[config.mk]
export PLATFORM = asap7
export DESIGN_NAME = eth_rx_pkt_fifo
export DESIGN_NICKNAME = d
export VERILOG_FILES = /design/src/rtl/eth_pkg.sv /design/src/rtl/eth_fifo_ram.sv /design/src/rtl/eth_rx_pkt_fifo.sv
export SDC_FILE = /design/constraint.sdc
export NUM_CORES = 2
export LEC_CHECK = 0
export BUFFER_PORTS_ARGS = -buffer_cell BUFx4_ASAP7_75t_R
export CAP_MARGIN = 30
export CORE_AREA = 1 1 58.8 47.4
export CORNER = WC
export DETAILED_ROUTE_END_ITERATION = 10
export DIE_AREA = 0 0 59.8 48.4
export GPL_ROUTABILITY_DRIVEN = 0
export PLACE_DENSITY = 0.82
export SYNTH_ARGS = -nofsm -noshare
export SYNTH_HDL_FRONTEND = slang
export SYNTH_HIERARCHICAL = 1
export SYNTH_MINIMUM_KEEP_SIZE = 0
export SYNTH_SLANG_ARGS = --single-unit
[constraint.sdc]
# times in ps, capacitances in fF
create_clock -name clk -period 1660 [get_ports clk]
set_clock_uncertainty 20 [all_clocks]
set_input_delay 415 -clock clk [delete_from_list [all_inputs] [get_ports clk]]
set_output_delay 415 -clock clk [all_outputs]
set_load 10 [all_outputs]
[src/rtl/eth_pkg.sv]
// Shared word layout and write-FSM state type for the Ethernet receive path.
// Word layout: {end, start, data[31:0]}.
package eth_pkg;

  localparam int ETH_WORD_W    = 34;
  localparam int ETH_DATA_W    = 32;
  localparam int ETH_START_BIT = 32;
  localparam int ETH_END_BIT   = 33;

  typedef enum logic [1:0] {IDLE, WRITE, DROP} pkt_fifo_state_t;

  typedef logic [ETH_WORD_W-1:0] eth_word_t;

endpackage

[src/rtl/eth_fifo_ram.sv]
// Simple dual-port RAM, DEPTH x 34 bits: synchronous write, registered read.
// The read register holds its value when rd_en is low.
module eth_fifo_ram
  import eth_pkg::*;
#(
  parameter int DEPTH  = 64,
  parameter int ADDR_W = $clog2(DEPTH)
) (
  input  logic                  clk,
  input  logic                  rstn,
  input  logic                  wr_en,
  input  logic [ADDR_W-1:0]     wr_addr,
  input  logic [ETH_WORD_W-1:0] wr_data,
  input  logic                  rd_en,
  input  logic [ADDR_W-1:0]     rd_addr,
  output logic [ETH_WORD_W-1:0] rd_data
);

  eth_word_t mem [DEPTH];

  // NOTE: the storage array has no reset; only the read register does, so the
  // array can map onto block RAM and reset fan-out stays small.
  always_ff @(posedge clk) begin
    if (wr_en) mem[wr_addr] <= wr_data;
  end

  always_ff @(posedge clk or negedge rstn) begin
    if (!rstn)      rd_data <= '0;
    else if (rd_en) rd_data <= mem[rd_addr];
  end

endmodule

[src/rtl/eth_rx_pkt_fifo.sv]
// Packet-aware store-and-forward FIFO behind the Ethernet receiver.
// Optional `ETH_RX_PKT_FIFO_STATS_EN adds the saturating drop_cnt port.
module eth_rx_pkt_fifo
  import eth_pkg::*;
#(
  parameter int DEPTH = 64,
  parameter int CNT_W = $clog2(DEPTH) + 1
) (
  input  logic                  clk,
  input  logic                  rstn,
  input  logic [ETH_WORD_W-1:0] wr_data,
  input  logic                  wr_en,
  input  logic                  rd_en,
  output logic [ETH_WORD_W-1:0] rd_data,
  output logic                  rd_valid,
  output logic [CNT_W-1:0]      pkt_cnt,
  output logic                  empty,
  output logic                  drop
`ifdef ETH_RX_PKT_FIFO_STATS_EN
  ,
  output logic [15:0]           drop_cnt
`endif
);

  localparam int AW = $clog2(DEPTH);

  pkt_fifo_state_t  state, state_n;
  logic [CNT_W-1:0] wr_ptr, wr_ptr_n;
  logic [CNT_W-1:0] cm_ptr, cm_ptr_n;
  logic [CNT_W-1:0] rd_ptr;
  logic [CNT_W-1:0] base_ptr;
  logic             base_full;
  logic             drop_n;
  logic             commit;
  logic             mem_we;
  logic             wr_start, wr_end;
  logic             rd_accept, rd_end;
  logic [DEPTH-1:0] end_mark;

  assign wr_start  = wr_data[ETH_START_BIT];
  assign wr_end    = wr_data[ETH_END_BIT];
  assign empty     = (cm_ptr == rd_ptr);
  assign rd_accept = rd_en && !empty;
  assign rd_end    = end_mark[rd_ptr[AW-1:0]];

  // base_ptr is where the current word lands: the committed pointer when a
  // restart abandons an open packet, otherwise the tentative write pointer.
  // Fullness uses the pre-read rd_ptr, which is conservative.
  always_comb begin
    // NOTE: every output of this block gets a default first so no path can
    // leave one unassigned and infer a latch.
    state_n   = state;
    wr_ptr_n  = wr_ptr;
    cm_ptr_n  = cm_ptr;
    drop_n    = 1'b0;
    commit    = 1'b0;
    mem_we    = 1'b0;
    base_ptr  = wr_ptr;
    if (wr_en && state == WRITE && wr_start) begin
      base_ptr = cm_ptr;
      wr_ptr_n = cm_ptr;
      drop_n   = 1'b1;
    end
    base_full = ((base_ptr - rd_ptr) == CNT_W'(DEPTH));

    if (wr_en) begin
      if (wr_start) begin
        if (base_full) begin
          drop_n   = 1'b1;
          wr_ptr_n = base_ptr;
          state_n  = wr_end ? IDLE : DROP;
        end else begin
          mem_we   = 1'b1;
          wr_ptr_n = base_ptr + 1'b1;
          if (wr_end) begin
            cm_ptr_n = base_ptr + 1'b1;
            commit   = 1'b1;
            state_n  = IDLE;
          end else begin
            state_n  = WRITE;
          end
        end
      end else begin
        case (state)
          IDLE: state_n = IDLE;
          WRITE: begin
            if (base_full) begin
              drop_n   = 1'b1;
              wr_ptr_n = cm_ptr;
              state_n  = wr_end ? IDLE : DROP;
            end else begin
              mem_we   = 1'b1;
              wr_ptr_n = base_ptr + 1'b1;
              if (wr_end) begin
                cm_ptr_n = base_ptr + 1'b1;
                commit   = 1'b1;
                state_n  = IDLE;
              end
            end
          end
          DROP:    if (wr_end) state_n = IDLE;
          default: state_n = IDLE;
        endcase
      end
    end
  end

  // NOTE: sequential state uses non-blocking assignments so every register
  // samples pre-edge values regardless of block ordering.
  always_ff @(posedge clk or negedge rstn) begin
    if (!rstn) begin
      state  <= IDLE;
      wr_ptr <= '0;
      cm_ptr <= '0;
      rd_ptr <= '0;
      drop   <= 1'b0;
    end else begin
      state  <= state_n;
      wr_ptr <= wr_ptr_n;
      cm_ptr <= cm_ptr_n;
      drop   <= drop_n;
      if (rd_accept) rd_ptr <= rd_ptr + 1'b1;
    end
  end

  always_ff @(posedge clk or negedge rstn) begin
    if (!rstn) begin
      rd_valid <= 1'b0;
      pkt_cnt  <= '0;
    end else begin
      rd_valid <= rd_accept;
      case ({commit, rd_accept && rd_end})
        2'b10:   pkt_cnt <= pkt_cnt + 1'b1;
        2'b01:   pkt_cnt <= pkt_cnt - 1'b1;
        default: pkt_cnt <= pkt_cnt;
      endcase
    end
  end

  // Shadow of each word's end bit so pkt_cnt can drop at read acceptance,
  // before the registered RAM output appears.
  always_ff @(posedge clk) begin
    if (mem_we) end_mark[base_ptr[AW-1:0]] <= wr_end;
  end

`ifdef ETH_RX_PKT_FIFO_STATS_EN
  always_ff @(posedge clk or negedge rstn) begin
    if (!rstn)                              drop_cnt <= '0;
    else if (drop_n && drop_cnt != 16'hFFFF) drop_cnt <= drop_cnt + 1'b1;
  end
`endif

  eth_fifo_ram #(
    .DEPTH (DEPTH),
    .ADDR_W(AW)
  ) u_ram (
    .clk    (clk),
    .rstn   (rstn),
    .wr_en  (mem_we),
    .wr_addr(base_ptr[AW-1:0]),
    .wr_data(wr_data),
    .rd_en  (rd_accept),
    .rd_addr(rd_ptr[AW-1:0]),
    .rd_data(rd_data)
  );

endmodule

### Word-level counts from Yosys, hierarchy flattened

Memory sizes are Yosys's and may differ from the RTL's. A register that Yosys moved wholly into a read port is not among the register bits.
Cells that the tools add are included.

| word-level totals | value |
|---|---|
| input bits | 38 |
| output and inout bits | 44 |
| register bits after elaboration | 96 |
| RAM bits | 2176 |
| memories kept | 1 |

Memories:

| name | depth | width | rd ports | clocked after memory_dff | wr ports | line | text |
|---|---|---|---|---|---|---|---|
| u_ram.mem | 64 | 34 | 1 | 1 | 1 | eth_fifo_ram.sv:19 | `eth_word_t mem [DEPTH];` |

| cells by class | value |
|---|---|
| add/subtract/negate cells | 5 |
| reduce and logical (&&, ||, !) cells | 10 |
| equality and inequality tests | 6 |
| $lt $le $gt $ge | 3 |
| multiplexer cells | 39 |

Operators with widths:

| cell | number |
|---|---|
| 7-bit two-way mux | 10 |
| 64-bit bitwise mux | 1 |
| 7-bit by 1-bit adder with 7-bit output, second input constant | 3 |
| 1-bit two-way mux | 19 |
| 6-bit by 7-bit < comparator with 1-bit output, second input constant | 2 |
| 7-bit case mux with 2 select lines | 1 |
| 2-bit two-way mux | 5 |
| 7-bit == test | 1 |
| 7-bit == test, second input constant | 1 |
| 7-bit by 1-bit subtractor with 7-bit output, second input constant | 1 |
| 7-bit subtractor | 1 |
| 1-bit binary-select mux with 6-bit select | 1 |
| 1-bit demux with 6-bit select | 1 |
| 6-bit by 1-bit >= comparator with 1-bit output, second input constant | 1 |
| 1-bit logical AND | 5 |
| 2-bit by 1-bit == test with 1-bit output, second input constant | 2 |
| 2-bit == test, second input constant | 2 |
| 2-bit case mux with 2 select lines | 1 |
| 2-bit nonzero test | 2 |
| 1-bit logical NOT | 2 |
| 2-bit AND reduction | 1 |

### Depth between registers and ports, before layout

| logic depth | value |
|---|---|
| depth in word-level cells | 12 |
| depth in mapped cells | 20 |

### By module

The synthesis kept the hierarchy.

Modules (own cells, without submodules):

| module | area an instance (um^2) | seq. area each (um^2) | cells an instance | instances |
|---|---|---|---|---|
| eth_fifo_ram | 1479.476 | 647.410 | 11857 | 1 |
| eth_rx_pkt_fifo | 87.174 | 30.793 | 700 | 1 |

### Worst setup path after synthesis

Ideal clock, no wire load.

| timing | value |
|---|---|
| kind | in2reg |
| start point | input port wr_data[32] |
| end point | memory u_ram/mem[60][13] (netlist bit) |
| arrival time | 1170.6 ps |
| slack | 440.5 ps |
| library setup time | 28.9 ps |
| path buffers | 7 |
| stages on the path | 19 |
| cell sequence | BUFx6f -> NAND2x2 -> OR3x1 -> AO21x1 -> INVx1 -> XNOR2x2 -> AND4x2 -> BUFx3 -> OR2x2 -> INVx1 -> BUFx2 -> AND2x2 -> AND3x1 -> BUFx2 -> AND4x1 -> BUFx2 -> BUFx2 -> BUFx2 -> AO21x1 |

| on the way | value |
|---|---|
| longest elaborated chain between the ends | 10 |

Ends and longest elaborated chain:

| what | line | text |
|---|---|---|
| start: declaration | eth_rx_pkt_fifo.sv:11 | `input logic [ETH_WORD_W-1:0] wr_data,` |
| 1-bit logical AND | eth_rx_pkt_fifo.sv:59 | `if (wr_en && state == WRITE && wr_start) begin` |
| 7-bit two-way mux | eth_rx_pkt_fifo.sv:59 |  |
| 7-bit subtractor | eth_rx_pkt_fifo.sv:64 | `base_full = ((base_ptr - rd_ptr) == CNT_W'(DEPTH));` |
| 7-bit == test | eth_rx_pkt_fifo.sv:64 |  |
| 1-bit two-way mux | eth_rx_pkt_fifo.sv:68, eth_rx_pkt_fifo.sv:87 |  |
| 1-bit two-way mux | eth_rx_pkt_fifo.sv:84 | `case (state)` |
| 1-bit two-way mux (*) | eth_rx_pkt_fifo.sv:67 | `if (wr_start) begin` |
| 1-bit two-way mux (*) | eth_rx_pkt_fifo.sv:66 | `if (wr_en) begin` |
| via mem_we | eth_rx_pkt_fifo.sv:35 | `logic mem_we;` |
| 1-bit two-way mux (*) | eth_fifo_ram.sv:24 | `if (wr_en) mem[wr_addr] <= wr_data;` |
| 1-bit two-way mux (implied by the code) (*) | eth_fifo_ram.sv:24 |  |
| end: declaration | eth_fifo_ram.sv:19 |  |

Mark *: on every way through the listed nets, which the timed path passes. The rest lies on a longest branch.

### Final worst setup path

| timing | value |
|---|---|
| start point | input port wr_data[32] |
| end point | memory u_ram/mem[62][25] (netlist bit) |

Same word-level chain as after synthesis.

==> out/results.tsv <==
stage	metric	value	unit
routing	DRT iter0 DRCs	3349	
setup_path	reg2reg end	u_ram/rd_data[31]	
setup_path	family with the most delay on the worst path	simple AND/OR/NAND/NOR gates	
setup_path	CP Launch Point	wr_data[32]	
finish	Seq. cell area	678	sq um
setup_path	CP peak stage delay	157	ps
setup_path	critical path depth	15	
global_routing	number of global-route vias before repair	95000	
setup_path	Startpoint Class	primary input	
global_routing	GRT Total Usage	15.2	%
yosys	Synth Register Bits	2306	
setup_path	WP buf/inv	4	
worst_hold_path	Min-Delay Path Class	reg -> reg	
sta	Worst-Margin Slew	289	ps
place	HPWL after detailed placement	23.5	mm
clocking	CTS tree	done	
pwr	Flop pwr share	40.9	%
setup_path	Crit. End Element	flop	
setup_path	worst-path maximum fanout	44	
yosys	Mapped Avg Cell Area	0.125	sq um
global_routing	global-route wire length before repair	55.5	mm
die	row count	171	
yosys	Synth Flop Type	DFFHQNx1	
pwr	Comb pwr share	41.8	%
sta	Final TNS setup	0	ps
routing	Routed Antenna Nets	0	
clocking	clock tree buffer depth	3	
routing	vias	108000	
clocking	H-tree depth	3	
clocking	Clock Sinks	2306	
finish	Final nets	11900	
setup_path	R2R depth	10	
clocking	clk slew on worst S/H paths	24	ps
sta	Slew Limit Fails	0	
routing	Routed WL	38.2	mm
die	die height	48.4	um
place	placed cells	12200	
clocking	Post-CTS Hold Fix Bufs	0	
pwr	Net Sw Power	0.00211	W
flow_run	max-cap violation count	0	
sta	hold_ws	66.9	ps
pwr	Lkg Pwr	18100	nW
yosys	Synth top area share	41.7	%
setup_path	Crit-path slowest cell	AND4x1	
routing	Avg WL per Cell	3.07	um
routing	M4 WL	6.41	mm
global_routing	GRT Residual Overflow	0	
routing	Vias/cell	8.71	
sta	worst setup margin	361	ps
pwr	Max VDD drop	0.00209	V
setup_path	CP arrival	1409	ps
setup_path	CP endpoint	u_ram/mem[62][25]	
yosys	Synth async-reset ratio	2.86	%
clocking	Clk Latency, worst-skew pair	162	ps
die	DIE WIDTH	59.8	um
finish	ANT cells	0	
setup_path	Worst Path Required	1769	ps
place	IO buf count	81	
yosys	synth top area cells	DFFHQNx1 42%, AO21x1 14%, NOR2x1 12%	
die	Core ar.	2670	sq um
worst_hold_path	hold path cells	1	
yosys	Netlist cell types	49	
finish	multi-input logic area	751	sq um
sta	final worst path period need	1299	ps
setup_path	worst r2r src	rd_ptr[1]	
clocking	Post-CTS Repair Setup Buffers	0	
yosys	Yosys top cell by area	DFFHQNx1	
finish	Area Growth Syn to Fin	1.51	%
die	Ports	82	
yosys	Yosys warnings	33	
yosys	register area share after synthesis	43.3	%
clocking	CTS buffer count	115	
sta	unrepaired setup endpoints after global routing	false	
pwr	sw frac	32.7	%
setup_path	CP Class	in -> reg	
pwr	internal power	0.00433	W
clocking	post-CTS sizing	0	
sta	f_max	0.770	GHz
pwr	Clock power frac	17.3	%
setup_path	crit-path cells	BUFx4, NAND2x2, OR3x1, AO21x1, INVx1, XNOR2x2, AND4x2, OR2x2, INVx1, AND2x2, AND3x1, AND4x1, BUFx5, NOR2x1, AO21x1	
sta	final setup vio count	0	
finish	fill count	12400	
sta	Fin. Hold Viols	0	
die	Die ar.	2890	sq um
global_routing	pin count of the biggest net entering global routing	90	
routing	wl on M2	12.8	mm
outcome	status	completed	
sta	crit share post-route	78.3	%
routing	iteration count of the initial detailed-routing pass	5	
routing	DRC violations left	0	
sta	Max-slew headroom	9.56	%
yosys	Post-Syn Area	1570	sq um
yosys	Synth Instances	12600	
die	initial core utilization	58.8	%
finish	Finished Layout Cells	12500	
clocking	Clock Root Buffer	BUFx16f	
routing	M3 wire length	18.1	mm
place	Worst Setup Slack post-DPL	250	ps
setup_path	worst reg2reg setup slack	542	ps
pwr	pwr/cell area	4060	nW/um^2
finish	layout cell share with drive strength beyond 1	18.2	%
-- how the worst min path moves through the flow --
stage,from,end
after global routing,wr_ptr[0],wr_ptr[0]
after CTS,wr_ptr[0],wr_ptr[0]
final,wr_ptr[0],wr_ptr[0]
after global placement,wr_ptr[0],wr_ptr[0]
after detailed placement,wr_ptr[0],wr_ptr[0]
after floorplan,wr_ptr[0],wr_ptr[0]
-- synth_stat cells (18+ instances only) --
cell type,count
NAND2x1,930
DFFHQNx1,2240
OA33x2,27
AOI211x1,44
AOI21x1,53
OR3x1,343
AND3x1,159
AND2x2,242
OR4x1,92
OAI21x1,21
DFFASRHQNx1,66
OA21x2,147
INVx1,955
AO21x1,2540
OA211x2,1027
NOR2x1,2201
AND4x1,18
OR2x2,125
BUFx3,91
BUFx2,1115
-- sequential cells by signal, summed over array words and instances (netlist names) --
| signal | flops |
|---|---|
| end_mark | 64 |
| state | 2 |
| u_ram/rd_data | 34 |
| wr_ptr | 7 |
| cm_ptr | 7 |
| pkt_cnt | 7 |
| rd_valid | 1 |
| rd_ptr | 7 |
| u_ram/mem | 2176 |
| drop | 1 |
-- per-layer routing --
layer  track usage [%]  part of all wire, %
M2                36.7                   34
M7                   0                0.018
M3                30.8                   47
M4                4.62                   17
M6                   0                0.076
M5                2.30                  2.3
-- cell type report --
type | count | share of cell area [%]
Clock buffer | 180 | 3.86
Clock inverter | 34 | 0.328
Inverter | 959 | 2.68
Multi-Input combinational cell | 8051 | 47.2
Sequential cell | 2306 | 42.6
Tap cell | 515 | 0.944
Tie cell | 66 | 0.182
Timing Repair Buffer | 341 | 2.16
-- layout by cell type, fill, tap and decap left out, types with 8 or more instances in the layout --
cell	instances
AND2x2	242
AND3x1	159
AND4x1	18
AO21x1	2540
AOI211x1	44
AOI21x1	53
BUFx10	11
BUFx2	103
BUFx24	126
BUFx3	65
BUFx4	81
BUFx4f	23
BUFx5	79
BUFx6f	32
DFFASRHQNx1	66
DFFHQNx1	2240
INVx1	947
INVx3	15
INVx5	9
INVx6	8
NAND2x1	930
NOR2x1	2201
OA211x2	1027
OA21x2	147
OA33x2	27
OAI21x1	21
OR2x2	125
OR3x1	343
OR4x1	92
OR5x1	13
TIEHIx1	66
XNOR2x2	13
-- worst reg2reg max path, stage by stage (launching register included) --
cell,delay (ps)
DFFASRHQNx1,168
INVx4,104
BUFx6f,131
BUFx5,164
BUFx3,175
NAND2x1,43
OA211x2,63
OR3x1,55
AND3x1,39
OR4x1,74
OA221x2,67
-- power by group through the flow --
stage / Clock, W / Sequential (W) / Combinational [W]
finish: 0.00112 / 0.00264 / 0.00270
global route: 0.00115 / 0.00267 / 0.00280
CTS: 0.00111 / 0.00264 / 0.00266
detailed placement: 0 / 0.00268 / 0.00265
global placement: 0 / 0.00267 / 0.00262
floorplan: 0 / 0.00264 / 0.00239
-- logic make-up after synthesis --
family | Yosys count | share of synthesized area [%]
xor gates and xnor gates | 25 | 0.262
DFF | 2306 | 43.3
and+or+nand+nor | 4143 | 23.3
adders and majority gates | 1 | 0.0130
AOI/OAI and AO/OA | 3882 | 24.3
buffers and inverters | 2198 | 8.79
other | 2 | 0.00558
-- through the flow --
step | utilization [%] | total power (W) | instance area (sq um)
global route | 59.7 | 0.00662 | 1590
detailed placement | 57.1 | 0.00533 | 1520
floorplan | - | 0.00503 | 1570
finish | 59.7 | 0.00646 | 1590
CTS | 59.6 | 0.00642 | 1590
global placement | 57.1 | 0.00529 | 1520
(Power assumes the default switching activity.)
